## src/rtl/js_pkg.sv

```systemverilog
// Shared Johnson-code definitions: lock FSM states, successor function, index width.
// Used by the Johnson counter, js_decoder and their benches.
package js_pkg;

    typedef enum logic {
        ST_UNLOCKED = 1'b0,
        ST_LOCKED   = 1'b1
    } js_state_e;

    // Widest word js_next() handles; callers cast their word in and back out.
    localparam int JS_MAX_W = 32;

    function automatic int js_idx_w(input int data_wid);
        return $clog2(2 * data_wid);
    endfunction

    // Johnson successor: shift left, feed back the inverted MSB; bits above data_wid cleared.
    function automatic logic [JS_MAX_W-1:0] js_next(input logic [JS_MAX_W-1:0] cur,
                                                    input int data_wid);
        logic [JS_MAX_W-1:0] nxt;
        nxt = {cur[JS_MAX_W-2:0], ~cur[data_wid-1]};
        for (int i = 0; i < JS_MAX_W; i++)
            if (i >= data_wid) nxt[i] = 1'b0;
        return nxt;
    endfunction

endpackage

```

## src/rtl/js_code_check.sv

```systemverilog
// Combinational legality check and step-index decode for one Johnson-coded word.
module js_code_check #(
    parameter int DATA_WID = 8,
    parameter int IDX_W    = 4
) (
    input  logic [DATA_WID-1:0] word,
    output logic                legal,
    output logic [IDX_W-1:0]    index
);

    logic [DATA_WID-1:0] inv;
    logic                fill_lo;
    logic                fill_hi;
    logic [IDX_W:0]      pop;

    assign inv = ~word;

    // 0..01..1 has no set bit above its lowest clear bit; 1..10..0 is the inverse shape.
    assign fill_lo = ((word & (word + DATA_WID'(1))) == '0);
    assign fill_hi = ((inv & (inv + DATA_WID'(1))) == '0);
    assign legal   = fill_lo | fill_hi;

    always_comb begin
        pop = '0;
        for (int i = 0; i < DATA_WID; i++)
            pop = pop + (IDX_W+1)'(word[i]);
    end

    always_comb begin
        index = '0;
        if (legal) begin
            if (word[DATA_WID-1]) index = IDX_W'(2 * DATA_WID - int'(pop));
            else                  index = IDX_W'(pop);
        end
    end

endmodule

```

## src/rtl/js_decoder.sv

```systemverilog
// Johnson-link receiver: legality + continuity check, index decode, sequence-lock FSM.
// Optional JSD_ERR_CNT_EN adds a saturating err_count output. DATA_WID must be <= 32.
module js_decoder
    import js_pkg::*;
#(
    parameter  int DATA_WID = 8,
    parameter  int LOCK_CNT = 4,
    localparam int IDX_W    = js_idx_w(DATA_WID)
) (
    input  logic                clk,
    input  logic                rst_n,
    input  logic                in_valid,
    input  logic [DATA_WID-1:0] in_data,
    output logic                out_valid,
    output logic [IDX_W-1:0]    out_index,
    output logic                illegal,
    output logic                seq_err,
`ifdef JSD_ERR_CNT_EN
    output logic [7:0]          err_count,
`endif
    output logic                locked
);

    localparam int RUN_W = $clog2(LOCK_CNT + 1);

    logic                chk_legal;
    logic [IDX_W-1:0]    chk_index;
    logic [DATA_WID-1:0] prev;
    logic [DATA_WID-1:0] prev_succ;
    logic                have_prev;
    logic [RUN_W-1:0]    run;
    logic [RUN_W-1:0]    run_nxt;
    logic                seq_hit;
    logic                good;
    logic                bad;
    js_state_e           state;
    js_state_e           state_nxt;

    js_code_check #(
        .DATA_WID (DATA_WID),
        .IDX_W    (IDX_W)
    ) u_chk (
        .word  (in_data),
        .legal (chk_legal),
        .index (chk_index)
    );

    assign prev_succ = DATA_WID'(js_next(JS_MAX_W'(prev), DATA_WID));
    // A repeated word is out of sequence too; the link never stalls.
    assign seq_hit   = in_valid & chk_legal & have_prev & (in_data != prev_succ);
    assign good      = in_valid & chk_legal & ~seq_hit;
    assign bad       = in_valid & (~chk_legal | seq_hit);

    always_comb begin
        run_nxt = run;
        if (bad)
            run_nxt = '0;
        else if (good && run != RUN_W'(LOCK_CNT))
            run_nxt = run + RUN_W'(1);
    end

    always_comb begin
        state_nxt = state;
        case (state)
            ST_UNLOCKED: if (good && run_nxt == RUN_W'(LOCK_CNT)) state_nxt = ST_LOCKED;
            ST_LOCKED:   if (bad) state_nxt = ST_UNLOCKED;
            default:     state_nxt = ST_UNLOCKED;
        endcase
    end

    always_ff @(posedge clk or negedge rst_n) begin
        if (!rst_n) begin
            state <= ST_UNLOCKED;
            run   <= '0;
        end else begin
            state <= state_nxt;
            run   <= run_nxt;
        end
    end

    assign locked = (state == ST_LOCKED);

    always_ff @(posedge clk or negedge rst_n) begin
        if (!rst_n) begin
            prev      <= '0;
            have_prev <= 1'b0;
            out_valid <= 1'b0;
            out_index <= '0;
            illegal   <= 1'b0;
            seq_err   <= 1'b0;
        end else begin
            out_valid <= in_valid;
            illegal   <= in_valid & ~chk_legal;
            seq_err   <= seq_hit;
            if (in_valid) begin
                out_index <= chk_index;
                have_prev <= chk_legal;
                if (chk_legal) prev <= in_data;
            end
        end
    end

`ifdef JSD_ERR_CNT_EN
    always_ff @(posedge clk or negedge rst_n) begin
        if (!rst_n)
            err_count <= '0;
        else if (bad && err_count != 8'hFF)
            err_count <= err_count + 8'd1;
    end
`endif

endmodule

```

## config.mk

```make
export PLATFORM = ihp-sg13g2
export DESIGN_NAME = js_decoder
export DESIGN_NICKNAME = d
export VERILOG_FILES = /design/src/rtl/js_pkg.sv /design/src/rtl/js_code_check.sv /design/src/rtl/js_decoder.sv
export SDC_FILE = /design/constraint.sdc
export NUM_CORES = 1
export LEC_CHECK = 0
export BUFFER_PORTS_ARGS = -buffer_cell sg13g2_buf_2
export CAP_MARGIN = 10
export CORE_MARGIN = 24
export CORE_UTILIZATION = 40
export CTS_CLUSTER_DIAMETER = 150
export DETAILED_ROUTE_END_ITERATION = 12
export GPL_TIMING_DRIVEN = 0
export HOLD_SLACK_MARGIN = 0.06
export SLEW_MARGIN = 20
export SYNTH_ARGS = -nofsm -noshare
export SYNTH_HDL_FRONTEND = slang
export SYNTH_SLANG_ARGS = --single-unit
```

## constraint.sdc

```tcl
create_clock -name clk -period 3.4 [get_ports clk]
set_input_delay 0.68 -clock clk [delete_from_list [all_inputs] [get_ports clk]]
set_output_delay 0.68 -clock clk [all_outputs]
set_load 0.05 [all_outputs]
```

==> reports/results.txt <==
count of input and output buffers: 14
DRT Pass-1 Iters: 4
run status: finished, final reports clean
CTS root buffer: buf_4
Synth cell types: 33
Die ar.: 0.0159 mm²
final setup skew: 0.00318 ns
post-CTS sizing: 0
GRT Util Overall: 4.04%
total power: 0.000610 W
Synth area leader: dfrbpq_1
post-route antenna net violation count: 0
sequential-to-total area share from yosys stat: 40.1%
Setup CP Type: in -> reg
initial cell density of the core: 41.5%
wire length per cell: 24.2 µm
worst rel slew slack: 89.1%
worst path arrival time: 2.18 ns
sinks on the clock net: 20
Hold Path Class: reg -> reg
RSZ-0062 raised after global routing: false
max-slew violation count: 0
Core Box Area: 0.00588 mm²
number of CTS-inserted buffers: 5
period utilization: 62.1%
Reg clk slew, reported paths: 0.04 ns
die width: 126 µm
largest net degree at the start of global routing: 9
mapped cell area: 0.00244 mm²
share of cells above drive strength 1: 20.0%
Static Leak: 211 nW
first-pass GRT wire length: 7160 µm
Crit Path Max Fanout: 8
row count: 20
Post-route DRC: 0
maximum VDD drop: 0.000838 V
number of well taps: 0
Detailed Route WL: 4490 µm
minimum clock period: 2.11 ns
FILL cells: 360
post-CTS setup buffers: 0
Setup TNS Final: 0 ns
Hold Fails Final Rpt: 0
vias per cell: 6.49
die height: 126 µm
post-synth top area share: 40.1%
clock buffer depth: 2
top post-synthesis cells by area: dfrbpq_1, xnor2_1, o21ai_1
Worst setup SP type: input pin
Final setup viols: 0
initial antenna violation count: 0
nets@finish: 198
Finished Core Util: 46.5%
Yosys reg bits: 20
vias in the first global route: 1185
Cell Pwr Density: 223 mW/mm²
GRT overflow: 0
worst slew pin tran: 0.274 ns
Post-synth top flop: dfrbpq_1
Synthesis Warnings: 1
max-cap violations: 0
CTS tree: done
CTS Hold Bufs: 0
Ports: 19
max-fanout violation count: 0
via count: 1200
later-pin clock latency in the skew report: 0.19 ns
Worst EP required: 3.47 ns
post-synthesis average cell area: 16.0 µm²
Placer Congestion: 0.503
synth cell count leaders: dfrbpq_1, o21ai_1, xnor2_1
DR iter-0 viols: 47
Syn-to-layout area delta: 12.0%
fmax: 0.473 GHz
Synth Instances: 153
DP Wirelength: 3610 µm
Synthesized Nets: 164
# diodes: 0
H-tree lvl count: 2
Setup crit end kind: flop
-- final cells by class --
class	instances	area, µm²	share of cell area [%]
inverter	9	50.8	1.86
multi-input combinational	114	1220	44.5
clock buffer	5	72.6	2.65
buffer	10	194	7.10
timing repair buffer	27	221	8.09
sequential	20	980	35.8
-- power breakdown --
group / internal, W / switching (W)
Clock: 0.0000540 / 0.0000491
Combinational: 0.0000600 / 0.0000684
Sequential: 0.000364 / 0.0000135
-- sequential cells by signal, indices dropped and copies added, names as in the netlist --
name / cells
locked: 1
have_prev: 1
out_index: 4
run: 3
illegal: 1
seq_err: 1
prev: 8
out_valid: 1
-- cell families (layout without fill, tap and decap cells) --
group                     count (synthesis)  after routing  synth area share [%]
buffers and inverters                    19             51                  10.0
xor gates and xnor gates                 18             18                  10.7
DFF                                      20             20                  40.1
muxes                                     4              4                  2.97
AOI/OAI and AO/OA                        39             39                  16.0
and+or+nand+nor                          53             53                  20.1
-- stage by stage --
| step | cell area [µm²] | hold WS (ns) | setup WS [ns] | cells |
|---|---|---|---|---|
| floorplan | 2440 | 0.266 | 1.56 | 153 |
| global placement | 2570 | 0.275 | 1.44 | 167 |
| detailed placement | 2660 | 0.274 | 1.12 | 180 |
| CTS | 2740 | 0.286 | 1.31 | 185 |
| global route | 2740 | 0.303 | 1.18 | 185 |
| finish | 2740 | 0.281 | 1.29 | 185 |
-- placed cells by master (no fill, tap or decap), types with 2 or more instances in the layout --
cell / n
a21oi_1: 11
a221oi_1: 5
and2_1: 2
buf_1: 14
buf_2: 16
buf_4: 7
buf_8: 4
dfrbpq_1: 20
inv_1: 8
mux2_1: 4
nand2_1: 11
nand2b_1: 4
nand3_1: 6
nand4_1: 4
nor2_1: 11
nor3_1: 2
o21ai_1: 20
or2_1: 2
or2_2: 4
xnor2_1: 15
xor2_1: 3
-- worst max-delay path, stage by stage --
cell	delay [ns]
buf_2	0.07
buf_2	0.08
buf_1	0.17
nor2_1	0.08
a21oi_1	0.08
a221oi_1	0.06
a22oi_1	0.17
nand2b_1	0.11
buf_2	0.09
buf_1	0.18
buf_1	0.14
buf_1	0.19
o21ai_1	0.10
-- routing by layer --
layer   global-route usage (%)  wire (µm)  vias to the layer above
Metal1                       -          -                      612
Metal3                    5.91       1950                       40
Metal2                    10.8       2400                      546
Metal5                       0          7                        -
Metal4                       0        131                        2
-- final timing paths --
path	slack [ns]	cells past startpoint	endpoint	startpoint
worst max-delay path	1.29	13	out_index[1]	in_data[5]
worst min-delay path	0.28	2	locked	locked
worst max register to register	2.28	7	run[0]	prev[3]
worst min register to register	0.28	2	locked	locked
max in group asynchronous	2.27	3	run[0]	rst_n
min in group asynchronous	0.82	2	run[2]	rst_n
Note: power is estimated with default switching activity, not from simulation.
